--- config.mk ---
export PLATFORM = ihp-sg13g2
export DESIGN_NAME = uart_baud_gen
export DESIGN_NICKNAME = d
export VERILOG_FILES = /design/src/rtl/uart_pkg.sv /design/src/rtl/uart_frac_acc.sv /design/src/rtl/uart_baud_gen.sv
export SDC_FILE = /design/constraint.sdc
export NUM_CORES = 1
export LEC_CHECK = 0
export ABC_AREA = 0
export BUFFER_PORTS_ARGS = -buffer_cell sg13g2_buf_4
export CORE_MARGIN = 20
export CORE_UTILIZATION = 45
export CTS_BUF_LIST = sg13g2_buf_16
export CTS_CLUSTER_DIAMETER = 100
export CTS_CLUSTER_SIZE = 8
export DETAILED_ROUTE_END_ITERATION = 10
export GPL_TIMING_DRIVEN = 0
export PLACE_DENSITY = 0.65
export SKIP_CTS_REPAIR_TIMING = 1
export SLEW_MARGIN = 20
export SYNTH_ARGS = -nofsm -noshare
export SYNTH_HDL_FRONTEND = slang
export SYNTH_SLANG_ARGS = --single-unit
--- constraint.sdc ---
create_clock -name clk -period 2.5 [get_ports clk]
set_input_delay 0.25 -clock clk [delete_from_list [all_inputs] [get_ports clk]]
set_output_delay 0.25 -clock clk [all_outputs]
set_load 0.03 [all_outputs]
--- src/rtl/uart_pkg.sv ---
// Shared UART constants: counter width, oversample ratio, common divisors and
// the baud generator run/off state type.
package uart_pkg;

  localparam int DEF_CNT_W       = 20;
  localparam int DEF_OVS         = 16;
  localparam int DIV_9600_100M   = 650;
  localparam int DIV_115200_100M = 53;
  localparam int FRAC_W          = 4;

  typedef enum logic {
    ST_OFF = 1'b0,
    ST_RUN = 1'b1
  } baud_state_e;

endpackage

--- src/rtl/uart_frac_acc.sv ---
// Fractional divisor accumulator. carry reports whether the oversample period
// currently ending must be stretched by one cycle; the accumulator advances on
// each oversample wrap and clears whenever the generator is off or resynced.
module uart_frac_acc
  import uart_pkg::*;
(
  input  logic              clk,
  input  logic              reset,
  input  logic              clr,
  input  logic              adv,
  input  logic [FRAC_W-1:0] frac,
  output logic              carry
);

  logic [FRAC_W-1:0] acc;
  logic [FRAC_W:0]   sum;

  // Next accumulator value and its carry-out.
  always_comb begin
    sum = {1'b0, acc} + {1'b0, frac};
  end

  assign carry = sum[FRAC_W];

  // Accumulator register: clear has priority over advance.
  always_ff @(posedge clk or negedge reset) begin
    if (!reset) begin
      acc <= '0;
    end else if (clr) begin
      acc <= '0;
    end else if (adv) begin
      acc <= sum[FRAC_W-1:0];
    end
  end

endmodule

--- src/rtl/uart_baud_gen.sv ---
// Baud-rate tick generator: programmable oversample tick plus bit and mid-bit
// ticks derived from a log2(OVS)-bit phase counter. Divisor writes go to a
// shadow register and take effect only at a period boundary, on resync, or
// while off. Optional build macro UART_BAUD_FRAC_EN adds a 4-bit fractional
// divisor (port i_frac) that stretches selected periods by one cycle.
//
// Handshake: i_div_wr and i_resync are single-cycle strobes sampled on the
// rising clock edge; there is no back-pressure. Every output is a register.
module uart_baud_gen
  import uart_pkg::*;
#(
  parameter int               CNT_W   = DEF_CNT_W,
  parameter int               OVS     = DEF_OVS,
  parameter logic [CNT_W-1:0] DIV_RST = CNT_W'(DIV_9600_100M)
) (
  input  logic              clk,
  input  logic              reset,
  input  logic              i_en,
  input  logic [CNT_W-1:0]  i_div,
  input  logic              i_div_wr,
`ifdef UART_BAUD_FRAC_EN
  input  logic [FRAC_W-1:0] i_frac,
`endif
  input  logic              i_resync,
  output logic              o_os_tick,
  output logic              o_bit_tick,
  output logic              o_mid_tick,
  output logic [CNT_W-1:0]  o_div
);

  localparam int              PH_W    = $clog2(OVS);
  localparam logic [PH_W-1:0] PH_LAST = PH_W'(OVS - 1);
  localparam logic [PH_W-1:0] PH_MID  = PH_W'(OVS / 2 - 1);

  baud_state_e      state_q, state_d;
  logic [CNT_W:0]   os_cnt, os_cnt_d;   // one spare bit for a stretched period
  logic [PH_W-1:0]  phase, phase_d;
  logic [CNT_W-1:0] div_q, div_q_d, div_sh, div_sh_d;
  logic             pend, pend_d;
  logic             os_tick_d, bit_tick_d, mid_tick_d;
  logic             active, wrap, apply, carry;

  // Counting only happens once RUN has been entered and enable is still high;
  // the OFF->RUN edge itself is a start cycle that holds the counters at zero.
  assign active = (state_q == ST_RUN) && i_en;

`ifdef UART_BAUD_FRAC_EN
  logic [FRAC_W-1:0] frac_sh, frac_q, frac_sh_d;

  assign frac_sh_d = i_div_wr ? i_frac : frac_sh;

  // Fractional shadow/active registers move together with the divisor.
  always_ff @(posedge clk or negedge reset) begin
    if (!reset) begin
      frac_sh <= '0;
      frac_q  <= '0;
    end else begin
      frac_sh <= frac_sh_d;
      if (apply) frac_q <= frac_sh_d;
    end
  end

  uart_frac_acc u_frac_acc (
    .clk   (clk),
    .reset (reset),
    .clr   (!active || i_resync),
    .adv   (active && !i_resync && wrap),
    .frac  (frac_q),
    .carry (carry)
  );
`else
  assign carry = 1'b0;
`endif

  // A period ends at div_q, or one cycle later when the fraction carries.
  assign wrap = (os_cnt == ({1'b0, div_q} + {{CNT_W{1'b0}}, carry}));

  // Next state follows enable directly.
  always_comb begin
    state_d = ST_OFF;
    if (i_en) state_d = ST_RUN;
  end

  // Counter, phase, tick and divisor-reload decisions for the coming edge.
  always_comb begin
    os_cnt_d   = os_cnt;
    phase_d    = phase;
    os_tick_d  = 1'b0;
    bit_tick_d = 1'b0;
    mid_tick_d = 1'b0;
    div_sh_d   = i_div_wr ? i_div : div_sh;
    pend_d     = pend | i_div_wr;
    apply      = 1'b0;
    if (!active) begin
      os_cnt_d = '0;
      phase_d  = '0;
      apply    = pend_d;
    end else if (i_resync) begin
      os_cnt_d = '0;
      phase_d  = '0;
      apply    = pend_d;
    end else if (wrap) begin
      os_cnt_d   = '0;
      os_tick_d  = 1'b1;
      bit_tick_d = (phase == PH_LAST);
      mid_tick_d = (phase == PH_MID);
      phase_d    = phase + PH_W'(1);
      apply      = pend_d;
    end else begin
      os_cnt_d = os_cnt + (CNT_W + 1)'(1);
    end
    div_q_d = apply ? div_sh_d : div_q;
    if (apply) pend_d = 1'b0;
  end

  // State, counters, divisor and registered tick outputs.
  always_ff @(posedge clk or negedge reset) begin
    if (!reset) begin
      state_q    <= ST_OFF;
      os_cnt     <= '0;
      phase      <= '0;
      div_q      <= DIV_RST;
      div_sh     <= DIV_RST;
      pend       <= 1'b0;
      o_os_tick  <= 1'b0;
      o_bit_tick <= 1'b0;
      o_mid_tick <= 1'b0;
    end else begin
      state_q    <= state_d;
      os_cnt     <= os_cnt_d;
      phase      <= phase_d;
      div_q      <= div_q_d;
      div_sh     <= div_sh_d;
      pend       <= pend_d;
      o_os_tick  <= os_tick_d;
      o_bit_tick <= bit_tick_d;
      o_mid_tick <= mid_tick_d;
    end
  end

  assign o_div = div_q;

endmodule

# [Word level (Yosys, flattened, before mapping)]
# Index checks and enable logic that the tools add are counted.
[classes] reduce_logical=1 mux=21 mul=0 n_shift=0 add_sub_neg=2 n_bitwise=1 eq_ne=4 n_lt_le_gt_ge=0 n_div=0
[op_table] cell="21-bit 2-to-1 mux" n=3
[op_table] cell="21-bit by 1-bit adder with 21-bit output, second input constant" n=1
[op_table] cell="21-bit by 20-bit equality test with 1-bit output" n=1
[op_table] cell="20-bit 2-to-1 mux" n=1
[op_table] cell="1-bit 2-to-1 mux" n=14
[op_table] cell="4-bit 2-to-1 mux" n=3
[op_table] cell="4-bit by 1-bit adder with 4-bit output, second input constant" n=1
[op_table] cell="4-bit by 3-bit equality test with 1-bit output, second input constant" n=1
[op_table] cell="4-bit equality test, second input constant" n=1
[op_table] cell="3-bit by 2-bit != test with 1-bit output, second input constant" n=1
[op_table] cell="1-bit logical AND" n=1
[op_table] cell="1-bit OR" n=1
[word_totals] memories=0 latch_bits=0 reg_bits=70 inputBits=25 mem_bits_rw=0 wordCells=38 rom_bits=0

# [Longest topological paths before layout]
# Gate-level depths: netlist of run 1.
[depth] ltp_word=5 mapped_depth=9 mapped_depth_nobuf=5

# [Worst setup path after synthesis of run 1]
# Ideal clock, no wire load.
[synth_timing] path_kind="register -> register" from="register div_q[14], in the netlist o_div[14]" to="register phase[3]" required_time_ps=2378 setup_slack_ps=1207 setup_time_ps=122 stages_incl_launch_ff=7 arrival_ps=1171 path_cell_list="dfrbpq_1 > xnor2_1 > nand4_1 > or4_1 > buf_4 > nor4_1 > mux2_1"
[synth_via] elab_chain_len=2
[synth_rtl] item="start, declared" line_no="uart_baud_gen.sv:38" source="logic [CNT_W-1:0] div_q, div_q_d, div_sh, div_sh_d;"
[synth_rtl] item="start signal, assigned" line_no="uart_baud_gen.sv:132" source="div_q <= div_q_d;"
[synth_rtl] item="21-bit by 20-bit equality test with 1-bit output" line_no="uart_baud_gen.sv:76" source="assign wrap = (os_cnt == ({1'b0, div_q} + {{CNT_W{1'b0}}, carry}));"
[synth_rtl] item="3-bit by 2-bit != test with 1-bit output (no source line)"
[synth_rtl] item="end signal, assigned" line_no="uart_baud_gen.sv:131" source="phase <= phase_d;"
[synth_rtl] item="end, declared" line_no="uart_baud_gen.sv:37" source="logic [PH_W-1:0] phase, phase_d;"
# No other way between the ends.
# A chain may end at the register's enable or synchronous reset.

# [Worst setup path in the final report of run 1]
[layout_timing] from="register div_q[14], in the netlist o_div[14]" to="register os_cnt[17]"
[layout_via] elab_chain_len=4
[layout_rtl] item="21-bit by 20-bit equality test with 1-bit output" line_no="uart_baud_gen.sv:76"
[layout_rtl] item="21-bit 2-to-1 mux" line_no="uart_baud_gen.sv:102" source="end else if (wrap) begin"
[layout_rtl] item="21-bit 2-to-1 mux" line_no="uart_baud_gen.sv:98" source="end else if (i_resync) begin"
[layout_rtl] item="21-bit 2-to-1 mux" line_no="uart_baud_gen.sv:94" source="if (!active) begin"
[layout_rtl] item="via os_cnt_d[17]" line_no="uart_baud_gen.sv:36" source="logic [CNT_W:0] os_cnt, os_cnt_d;"
[layout_rtl] item="end signal, assigned" line_no="uart_baud_gen.sv:130" source="os_cnt <= os_cnt_d;"
[layout_rtl] item="end, declared" line_no="uart_baud_gen.sv:36"
# The timed path passes the listed nets, and every way through them passes these cells.

==> results, run 1 <==
- The flow ran to the end, but the final reports show violations.
- The final reports fail on fanout limit.
- For this run, the number of Yosys warnings is 1.
- Counting I/O delays and the setup requirement, the final critical path takes 1.772 ns.
- The gate count after technology mapping is 410.
- Internal power comes to 2.766 mW.
- The synthesized-area fraction occupied by and/or/nand/nor cells is 0.2665.
- For this design the ratio of total power to cell area is between 300 and 400 nW/um2.
- Of the post-synthesis cell area, the part taken by muxes is 0.04873.
- The number of H-tree levels is 4.
- The data required time of the critical path is roughly 2.6 ns.
- The category of the critical setup timing path is reg2reg.
- The Metal3 track utilization from global routing is 0.1196.
- The final weighted congestion in routability-driven placement is between 0.5 and 0.6.
- During placement, the flow inserted port buffers numbering between 40 and 50.
- The final antenna-violating net count is 0.
- The buffer type at the clock tree root is sg13g2_buf_16.
- The share of total power dissipated in the clock network is 0.408.
- The type of the worst min-delay path is in2reg.
- The sort of element at the start of the critical path is a flop.
- Synthesis inferred 70 register bits.
- The worst register-to-register path has a depth of 10.
- For this run, design rule violations remaining after detail routing come to 0.
- Entering global routing, the biggest net connects 17 pins.
- The compound-gate portion of the synthesized area is 0.05694.
- The clock skew is 0.005628 ns.
- Clock-pin slew was measured on the worst setup and hold paths at approximately 0.020 ns.
- Across the VDD grid, the largest voltage drop is 0.01008 V.
- The area of the multi-input gates is ~3200 um2.
- The number of iterations in the first detailed-routing pass is 4.
- The non-filler instance count after layout is 520.
- For this run, the share of the core covered by cells in the final layout is 0.5853.
- Setup violations remaining at the end of the flow were counted as 0.
- The launch instance of the worst register-to-register path is o_div[14]$_DFFE_PN0P_.
- Max-cap violations in this run came to 0.
- For this run, global-route usage on Metal4 was measured as 0.
- By instance count, the leading cell after synthesis is sg13g2_dfrbpq_1.
- The share of the yosys chip area belonging to registers is 0.4847.
- The antenna cell count is 0.
- The number of core rows is 32.
- For this configuration, the core starts out at a cell density of 0.4686.
- The tap cell count is 0.
- The net switching power figure is 640.0 uW.
- Setup repair after global routing left no endpoint under its margin.
- The detailed-route vias per instance is 6.331.
- The routed layout has between 3,000 and 4,000 vias.
- The layout overhead on the synthesized area is 24.90%.
- The number of nets produced by synthesis is roughly 440.
- The switching power as a share of total power is 0.1879.
- The number of global-route vias before repair is ~3,400.
- Based on the critical path, the design can be clocked at up to 564.3 MHz.
- The worst max-slew margin expressed relative to the limit is 0.9007.
- The number of max-fanout violations in the final report is 1.
- The number of clock buffers added by TritonCTS is 17.
- The fraction of layout instances using a drive strength above 1 is 0.1615.
- The sequential fraction of design power is 0.489.
- At the pin with the least slew margin, the transition time is around 0.25 ns.
- After the last flow step, the layout net total stands at around 540.
- In this run the most critical hold path is launched from i_en.
- TritonCTS built the clock tree.
- The die covers approximately 27,000 um2.
- The number of antenna violations at the first check in global routing is 0.
- The number of placed instances with taps included is between 400 and 500.
- In the synthesized netlist the dominant register cell turns out to be sg13g2_dfrbpq_1.
- The y dimension of the die is around 170 um.
- STA classifies the critical path endpoint as a flop.
- The largest family of logic cells by synthesized area is simple AND/OR/NAND/NOR gates.
- The setup check on the worst reg-to-reg path leaves a slack of approximately 0.73 ns.
- The violation count after the first detailed-route iteration is 163.
- 48 I/O pins were placed.
- The setup TNS is 0 ns.
- The number of fillers in the final layout is 794.
- At the later pin of the worst-skew pair, clock insertion delay measures 0.21 ns.
- In this run the worst path has a maximum fanout of 8.
- The total detailed-routing wirelength is 14,500 um.
- The number of max-slew violations in the final report is 0.
- Counting instances in the post-synthesis netlist gives the leading cell types as sg13g2_dfrbpq_1, sg13g2_nor2_1, sg13g2_and2_1.
- The portion of the clock cycle consumed by the worst path in the final layout is 0.7088.
- At the worst endpoint, the arrival time is ~1.9 ns.
- The longest individual stage delay on the worst path is between 0.2 and 0.25 ns.
- The register cell area after layout is between 3000 and 4000 um2.
- The share of synthesized area in the top cell type comes to 0.4847.
- Summing every instance area after synthesis gives roughly 7100 um2.
- The horizontal die dimension is 165.4 um.
- The mean instance size in the synthesized netlist is between 15 and 20 um2.
- The cell with the largest stage delay on the worst path is sg13g2_or4_1.
- The leakage power of the design is roughly 450 nW.
- Counting instances, the worst hold path has a depth of 1.
- Counting along the longest clock path gives a buffer depth of 2.
- For this run the aggregate overflow at the end of global routing stands at 0.
- The first global-routing pass estimated 22,650 um of wire.
- The area inside the core boundary is between 15,000 and 20,000 um2.
- Dividing the detail-routed wire length by the instance count gives roughly 28 um.
- Walking the worst path, the cells encountered are xnor2_1 > nand4_1 > or4_1 > buf_4 > buf_1 > o21ai_1 > buf_4 > buf_8 > buf_1 > nor2_1.
- In this run the critical register-to-register path is captured at os_cnt[17]$_DFF_PN0_.
- The HPWL after detailed placement is 11,200 um.
- The cell type with the highest aggregate area in the netlist is sg13g2_dfrbpq_1.
- The count of final hold-check violations came to 0.
- The end of the worst hold path is state_q$_DFF_PN0_.
- The share of total power dissipated in combinational logic is 0.103.
- The distinct cell type count after synthesis is 24.
- The design draws approximately 3.4 mW.
- The fraction of synthesized cell area in xor and xnor cells is 0.08207.
- After synthesis, the cell types taking the most area are sg13g2_dfrbpq_1, sg13g2_nor2_1, sg13g2_mux2_1.
- For this design, the sink count on the clock tree is 70.
- The Metal2 routing resource usage after global routing is 0.1903.
- After global routing, the most crowded layer is Metal2.
- The total track usage is 0.07551.
stage by stage:
stage / instance area (um2) / setup WS [ns] / hold slack (ns)
floorplan: 7074 / 1.207 / 0.2490
global placement: 7742 / 1.126 / 0.2628
finish: 8836 / 0.7280 / 0.1325
CTS: 8836 / 0.7111 / 0.1171
global route: 8836 / 0.5942 / 0.1165
detailed placement: 8011 / 0.7337 / 0.2704
cell usage in the layout, fill, tap and decap left out, drive strengths merged:
cell type,Yosys,layout
buf,33,133
dfrbpq,70,70
nor2,51,51
and2,30,30
nor4,26,26
o21ai,22,22
xnor2,21,21
nor3,21,21
mux2,19,19
xor2,19,19
inv,8,18
nand3b,17,17
a21o,16,16
nand2,14,14
nand4,14,14
nand2b,10,10
nand3,9,9
and3,4,4
or2,2,2
or4,2,2
and4,2,2
logic make-up (layout without fill, tap and decap cells):
family / Yosys count / after routing
AO/OA/AOI/OAI: 38 / 38
XOR/XNOR: 40 / 40
flip-flops: 70 / 70
AND/OR/NAND/NOR: 202 / 202
buffers and inverters: 41 / 151
multiplexers: 19 / 19
critical path: cells and delay by family, from the launching register on:
| family | cells | cell delay, ns |
|---|---|---|
| AO/OA/AOI/OAI | 1 | 0.14 |
| buffers and inverters | 5 | 0.65 |
| AND/OR/NAND/NOR | 3 | 0.46 |
| XOR/XNOR | 1 | 0.17 |
| flip-flops | 1 | 0.23 |
layout make-up:
type / count / share of cell area
clock buffer: 17 / 0.08727
inverter: 8 / 0.004928
buffer: 33 / 0.04394
timing repair buffer: 83 / 0.1060
sequential: 70 / 0.3881
multi-input combinational: 299 / 0.3637
clock inverter: 10 / 0.006160
power groups by stage:
| stage | Combinational, mW | Sequential (mW) | Clock, mW |
|---|---|---|---|
| finish | 0.350 | 1.67 | 1.39 |
| global route | 0.379 | 1.68 | 1.45 |
| CTS | 0.352 | 1.67 | 1.41 |
| detailed placement | 0.348 | 1.68 | 0 |
| global placement | 0.333 | 1.68 | 0 |
| floorplan | 0.164 | 1.69 | 0 |
flip-flops by register name, summed over array words and instances, names as in the netlist:
register,cells
div_sh,20
o_bit_tick,1
o_div,20
o_mid_tick,1
o_os_tick,1
os_cnt,21
pend,1
phase,4
state_q,1
how the worst max path moves through the flow:
stage / start / endpoint / slack [ns] / depth (start not counted)
global placement: o_div[8]$_DFFE_PN0P_ / o_div[13]$_DFFE_PN0P_ / 1.13 / 7
global route: o_div[2]$_DFFE_PN0P_ / o_div[13]$_DFFE_PN0P_ / 0.59 / 9
floorplan: o_div[14]$_DFFE_PN0P_ / phase[3]$_DFFE_PN0P_ / 1.21 / 6
detailed placement: o_div[14]$_DFFE_PN0P_ / os_cnt[18]$_DFF_PN0_ / 0.73 / 10
finish: o_div[14]$_DFFE_PN0P_ / os_cnt[17]$_DFF_PN0_ / 0.73 / 10
CTS: o_div[14]$_DFFE_PN0P_ / os_cnt[17]$_DFF_PN0_ / 0.71 / 10
per-layer routing:
metal / vias up / routed length, um
Metal1: 1680 / -
Metal2: 1533 / 7583
Metal3: 77 / 6483
Metal4: 2 / 433
Metal5: - / 1
(Power assumes the default switching activity.)
==> run 2, diff against run 1 <==
Settings changed: PLACE_DENSITY 0.65 to 0.68.
Clock period 2.5 ns to 1.6 ns, I/O delays scaled along.
==> run 2 against run 1 <==
Net effect: the flow still finishes with violations (fanout limit); via count rose by 3.7%; die area did not move; clock skew barely moved; combinational power rose by 61%; clock-buffer cell count did not move; sequential share of layout area fell by 0.73 points; maximum frequency rose by 14%; first-iteration DRC count rose by 15%; largest cell class unchanged; largest power group unchanged.
==> results, run 2 (synthesis results as in run 1) <==
- Across the routed clock network, the largest skew measured is approximately 0.0061 ns.
- The detail route stage leaves a number of antenna-violating nets equal to 0.
- The die is between 150 and 200 um tall.
- In this run the worst setup path terminates at o_div[11]$_DFFE_PN0P_.
- The net switching power figure is slightly above 1 mW.
- Dividing total power by cell area gives a power density of just under 600 nW/um2.
- The horizontal die dimension is 165.4 um.
- The layout net count is roughly 540.
- In the routed design, unresolved DRC markers number 0.
- The worst pin sits at a relative slew slack of 0.8896.
- The region available for standard cell placement spans between 15,000 and 20,000 um2.
- The data required time of the critical path is between 1.5 and 2 ns.
- Of the total power, the clock network draws 0.408.
- In this run the critical register-to-register path is captured at o_div[11]$_DFFE_PN0P_.
- The origin of the worst setup path is os_cnt[4]$_DFF_PN0_.
- Using the TritonRoute via totals, the vias-per-cell ratio works out to ~6.5.
- Of the total power, the share spent switching nets is 0.1917.
- The register cell area after layout is between 3000 and 4000 um2.
- Of the total power, combinational logic draws 0.105.
- The minimum setup slack among reg-to-reg paths is roughly 0.048 ns.
- After clock tree synthesis, the clock-pin slew on the worst setup and hold paths is 0.02 ns.
- The number of max-slew violations in the final report is 0.
- The total power draw is between 5 and 6 mW.
- The launch instance of the worst register-to-register path is os_cnt[4]$_DFF_PN0_.
- TritonCTS built the clock tree.
- The total vias in the final route is approximately 3,400.
- The cell with the largest stage delay on the worst path is sg13g2_dfrbpq_1.
- The leakage power of the design is ~450 nW.
- The tightest min-delay check is of the in2reg type.
- The signal on the critical path passes through xnor2_1 > nand4_1 > or2_1 > buf_4 > buf_2 > buf_2 > buf_2 > nor4_1 > nor3_1.
- The checks that failed: fanout limit.
- Data on the critical path arrives at its endpoint at 1.64 ns.
- The number of global-route vias before repair is around 3,500.
- The count of buffers from port buffering is 46.
- The die covers ~27,000 um2.
- After the flow finishes, the layout carries non-filler instances totaling 525.
- The number of fillers in the final layout is approximately 740.
- At the pin with the least slew margin, the transition time is approximately 0.28 ns.
- The category of the critical setup timing path is reg2reg.
- Counting stages on the worst path, the most repeated cell is sg13g2_buf_2.
- The portion of the clock cycle consumed by the worst path in the final layout is 0.9703.
- For the worst flop-to-flop path, the logic depth is 9.
- The area of the multi-input gates is between 3000 and 4000 um2.
- The total track usage is 0.07915.
- The clock net in this run drives a total of 70 sinks.
- The finished cells cover between 9000 and 10,000 um2.
- The kind of end point of the critical path is a flop.
- The clock insertion delay at the later pin of the skew report is around 0.21 ns.
- The first global-routing pass estimated 23,970 um of wire.
- The time the final worst path needs with I/O delays and setup is 1.552 ns.
- Derived from the worst setup path, the maximum achievable clock frequency is between 600 and 700 MHz.
- The worst-case IR drop observed on VDD is roughly 0.013 V.
- The number of core rows is 32.
- The fraction of layout instances using a drive strength above 1 is 0.2152.
- At the end of routability-driven placement, the weighted congestion stood at about 0.5.
- The total detailed-routing wirelength is around 15,000 um.
- Once detailed placement completed, the half-perimeter wirelength came to 11,720 um.
- The starting density of the core is 0.4686.
- The flow ran to the end, but the final reports show violations.
- The cell sitting at the root of the clock tree is a sg13g2_buf_16.
- The top cell types in the final layout, fill and taps aside, are sg13g2_dfrbpq_1, sg13g2_buf_4, sg13g2_nor2_1, sg13g2_buf_1, sg13g2_and2_1.
- The number of iterations in the first detailed-routing pass is 4.
- The flow inserted 0 tap cells.
- The number of clock buffers added by TritonCTS is 17.
- The reported max-cap violation count is 0.
- The maximum fanout count along the critical path is 8.
- STA classifies the critical path startpoint as a flop.
- The count of final hold-check violations came to 0.
- The internal portion of the total power is between 4 and 5 mW.
- The setup TNS is 0 ns.
- The largest net degree at the start of global routing is 17.
- The number of antenna violations at the first check in global routing came to 0.
- On the worst path, the slowest cell contributes a delay of between 0.2 and 0.25 ns.
- Summed over all layers, the global routing overflow is 0.
- From synthesis to final layout, the design area changed by 27.83%.
- The violation count after the first detailed-route iteration is roughly 190.
- Dividing the detail-routed wire length by the instance count gives between 20 and 30 um.
- In this run the count of I/O pins placed on the die edge is 48.
- The final setup violation count is 0.
- The number of max-fanout violations in the final report is 1.
- The number of placed instances with taps included is between 400 and 500.
- The number of H-tree levels is 4.
- The sequential fraction of design power is 0.487.
- The register bank with the most flops is os_cnt.
- The register with the most flip-flops in the layout has 21 of them.
- Setup repair after global routing could not meet its margin everywhere.
- The cell area reported after detailed placement is between 8000 and 9000 um2.
- Leaving out fill and tap cells, the most frequent cell in the layout is sg13g2_dfrbpq_1.
- Final hold analysis gives a worst-case slack of 0.04227 ns.
- The antenna cell count is 0.
- Counting along the longest clock path gives a buffer depth of 2.
run 2: power groups by stage:
stage,sequential [mW],combinational (mW),clock [mW]
6_report,2.61,0.563,2.19
5_1_grt,2.62,0.607,2.27
4_1_cts,2.61,0.554,2.20
3_5_place_dp,2.63,0.549,0
3_3_place_gp,2.62,0.519,0
2_1_floorplan,2.65,0.257,0
run 2: critical path: cells and delay by family (launching register included):
kind	cells	cell delay [ns]
xor+xnor	1	0.12
buf+inv	4	0.46
simple gates	4	0.60
flops	1	0.23
run 2: worst min path at each step:
| stage | start | to | slack (ns) | depth (start not counted) |
|---|---|---|---|---|
| after floorplan | i_en | state_q$_DFF_PN0_ | 0.19 | 0 |
| after global placement | i_en | state_q$_DFF_PN0_ | 0.26 | 1 |
| after detailed placement | phase[3]$_DFFE_PN0P_ | o_mid_tick$_DFF_PN0_ | 0.26 | 1 |
| after CTS | i_en | state_q$_DFF_PN0_ | 0.03 | 1 |
| after global routing | i_en | state_q$_DFF_PN0_ | 0.03 | 1 |
| final | i_en | state_q$_DFF_PN0_ | 0.04 | 1 |
run 2: layout make-up:
type,instances,share of cell area
flip-flops and latches,70,0.3808
clock inverters,10,0.006019
multi-input cells,299,0.3674
clock buffers,17,0.08527
plain buffers,33,0.04294
repair buffers,88,0.1128
inverters,8,0.004815
run 2: per-layer routing:
metal | part of all wire | vias to the layer above | wire length [um] | track usage
Metal5 | 0 | - | 0 | 0
Metal4 | 0.052 | 0 | 812 | 0.0006731
Metal3 | 0.43 | 137 | 6722 | 0.1246
Metal2 | 0.51 | 1589 | 7957 | 0.1997
Metal1 | - | 1688 | - | -
run 2: stage by stage:
stage	worst slack, ns	utilization
floorplan	0.3068	-
global placement	0.2312	0.5129
detailed placement	-0.1803	0.5306
CTS	-0.1967	0.5853
global route	-0.05936	0.5990
finish	0.04750	0.5990
==> run 3, diff against run 2 <==
Settings changed: HOLD_SLACK_MARGIN from default to 0.05, PLACE_DENSITY 0.68 to 0.75, TNS_END_PERCENT from default to 100.
==> run 3 against run 2 <==
Net effect: the flow still finishes with violations (fanout limit); flip-flop and latch count unchanged; clock-buffer cell count unchanged; combinational power is 1% higher; non-clock buffer count grew 2; global-route usage is 0.092 points higher; worst setup slack better by 0.0057 ns; register-to-register slack barely moved; critical path type unchanged; critical path depth did not move; cell count increased by 0.38%; total power down 0.26%; clock skew grew 0.0033 ns.
==> results, run 3 (synthesis results as in run 1) <==
- The buffer type at the clock tree root is sg13g2_buf_16.
- At the pin with the least slew margin, the transition time is roughly 0.29 ns.
- The leakage power of the design is about 450 nW.
- The number of iterations in the first detailed-routing pass is 4.
- The number of max-slew violations in the final report was 0.
- The final antenna-violating net count is 0.
- The clock tree synthesis step divided the H-tree into 4 levels.
- The detailed-route DRC error count is 0.
- The largest net degree at the start of global routing is 17.
- At the end of the flow, the number of nets in the layout was about 540.
- The number of placed instances with taps included is a little under 500.
- The number of cells on the worst hold path is 2.
- The number of global-route vias before repair is approximately 3,500.
- The first global-routing pass estimated 24,080 um of wire.
- Counting flops per register, the top entry is os_cnt.
- The fraction of layout instances using a drive strength above 1 is 0.2163.
- The worst max-slew margin expressed relative to the limit is 0.8837.
- From synthesis to final layout, the design area changed by 28.31%.
- In the finished design, the share of the clock period the worst path needs comes to 0.9668.
- For this design the ratio of total power to cell area is about 600 nW/um2.
- The wire length on Metal4 is about 470 um.
- The worst path arrival time is approximately 1.6 ns.
- On the final layout, the worst hold slack is around 0.17 ns.
- The routed length per instance is around 30 um.
- The clock-pin slew on the worst setup and hold paths is roughly 0.02 ns.
- The maximum fanout count along the critical path is 8.
- The antenna cell count is 0.
- The routed length on Metal3 is between 6000 and 7000 um.
- The clock insertion delay at the later pin of the skew report is around 0.22 ns.
- The number of I/O pins is 48.
- The minimum setup slack after placement is -0.1826 ns.
- Buffers inserted during clock tree synthesis total 17.
- The initial utilization of the core area, before any placement, comes to 0.4686.
- The total track usage is 0.08008.
- The flow ran to the end, but the final reports show violations.
- The achievable clock frequency is about 650 MHz.
- Once layout is done, the placed cells without fillers occupy 9077 um2.
- Among all stages on the critical path, the largest delay is contributed by sg13g2_or4_1.
- Setup violations remaining at the end of the flow were counted as 0.
- The tree built by TritonCTS fans out to 70 sinks.
- After the first detailed-routing iteration, the DRC count stood at a little over 200.
- Summed over all nets, the half-perimeter wirelength after detailed placement is 11,620 um.
- The smallest clock period supported by the final layout is computed as approximately 1.5 ns.
- Setup slack on the critical path of the routed design comes to about 0.053 ns.
- The kind of end point of the critical path is a flop.
- Across the routed clock network, the largest skew measured is 0.009362 ns.
- The signal on the critical path passes through xor2_1 > nand4_1 > or4_1 > buf_4 > buf_4 > buf_8 > buf_2 > nor4_1 > nor3_1.
- The Metal2 routed wirelength after detailed routing is around 8600 um.
- The number of max-fanout violations in the final report is 1.
- The buffer levels on the longest clock path is 2.
- The sort of element at the start of the critical path is a flop.
- The critical path is of the reg2reg type.
- The count of final hold-check violations is 0.
- The core region is around 15,000 um2.
- In this run the tool buffered the top-level ports with between 40 and 50 buffer cells.
- From left edge to right edge, the die measures about 170 um.
- The min-delay analysis places its worst path in the category in2reg.
- The total overflow left after global routing is 0.
- The top cell types in the final layout, fill and taps aside, are sg13g2_dfrbpq_1, sg13g2_buf_4, sg13g2_nor2_1, sg13g2_buf_1, sg13g2_and2_1.
- Excluding fillers, the count of instances in the completed layout stands at around 530.
- The total vias in the final route is between 3,000 and 4,000.
- The final layout contains routed wiring with a total length of roughly 15,000 um.
- In this run the cell area measured after placement is between 8000 and 9000 um2.
- The maximum VDD drop is roughly 0.0080 V.
- For the worst flop-to-flop path, the logic depth is 9.
- Setup repair after global routing could not meet its margin everywhere.
- The checks that failed: fanout limit.
- Leaving out fill and tap cells, the most frequent cell in the layout is sg13g2_dfrbpq_1.
- The reported max-cap violation count is 0.
- Across the placement rows, the number of tap cells is 0.
- The largest single stage delay on the critical path is between 0.2 and 0.25 ns.
- The register with the most flip-flops in the layout has 21 of them.
- The floorplan die area is about 27,000 um2.
- The number of antenna violations at the first check in global routing is 0.
- Using the TritonRoute via totals, the vias-per-cell ratio works out to about 6.6.
- At the end of routability-driven placement, the weighted congestion stood at 0.5098.
- The most numerous cell on the critical path is sg13g2_buf_4.
- The number of core rows is 32.
- At the worst endpoint, the required time is approximately 1.7 ns.
- In this run the vertical extent of the chip is between 150 and 200 um.
- TritonCTS built the clock tree.
==> run 3: cell types whose count changed in the layout (fill, tap and decap cells not counted), sizes merged <==
cell	delta
buf	+1
dlygate4sd3	+1
==> run 3: worst max-delay path, delay by kind of cell, from the launching register on <==
kind / cells / cell delay, ns
XOR/XNOR: 1 / 0.16
buffers and inverters: 4 / 0.40
flip-flops: 1 / 0.22
AND/OR/NAND/NOR: 4 / 0.63
==> run 3: where the power goes <==
part | total (mW) | switching [mW] | internal, mW
clock | 2.17 | 0.619 | 1.55
sequential | 2.61 | 0.0940 | 2.52
combinational | 0.569 | 0.299 | 0.270
==> run 3: per-layer routing <==
metal	up-vias	share of wire	GRT usage
Metal5	-	0	0
Metal4	2	0.031	0.002019
Metal3	95	0.41	0.1197
Metal2	1657	0.56	0.2090
Metal1	1705	-	-
==> run 3: layout make-up <==
| cell class | count | area [um2] |
|---|---|---|
| fillers | 741 | 6018 |
| flip-flops and latches | 70 | 3442 |
| multi-input cells | 299 | 3333 |
| repair buffers | 90 | 1045 |
| clock buffers | 17 | 771.1 |
| plain buffers | 33 | 388.3 |
| clock inverters | 10 | 54.43 |
| inverters | 8 | 43.55 |
==> run 3: worst paths after layout <==
check	startpoint	endpoint	slack, ns
worst max register to register	os_cnt[3]$_DFF_PN0_	o_div[17]$_DFFE_PN0P_	0.05
min in group asynchronous	reset	os_cnt[9]$_DFF_PN0_	0.29
max in group asynchronous	reset	div_sh[3]$_DFF_PN1_	0.66
worst max-delay path	os_cnt[3]$_DFF_PN0_	o_div[17]$_DFFE_PN0P_	0.05
worst min-delay path	i_div[2]	div_sh[2]$_DFF_PN0_	0.17
worst min register to register	phase[3]$_DFFE_PN0P_	o_mid_tick$_DFF_PN0_	0.28
==> run 3: stage by stage <==
step           total power [mW]  utilization  TNS (ns)
2_1_floorplan             2.902            -         0
6_report                  5.346       0.6013         0
5_1_grt                   5.485       0.6013  -0.07930
3_3_place_gp              3.136       0.5129         0
4_1_cts                   5.342       0.5853    -4.896
3_5_place_dp              3.169       0.5306    -4.551
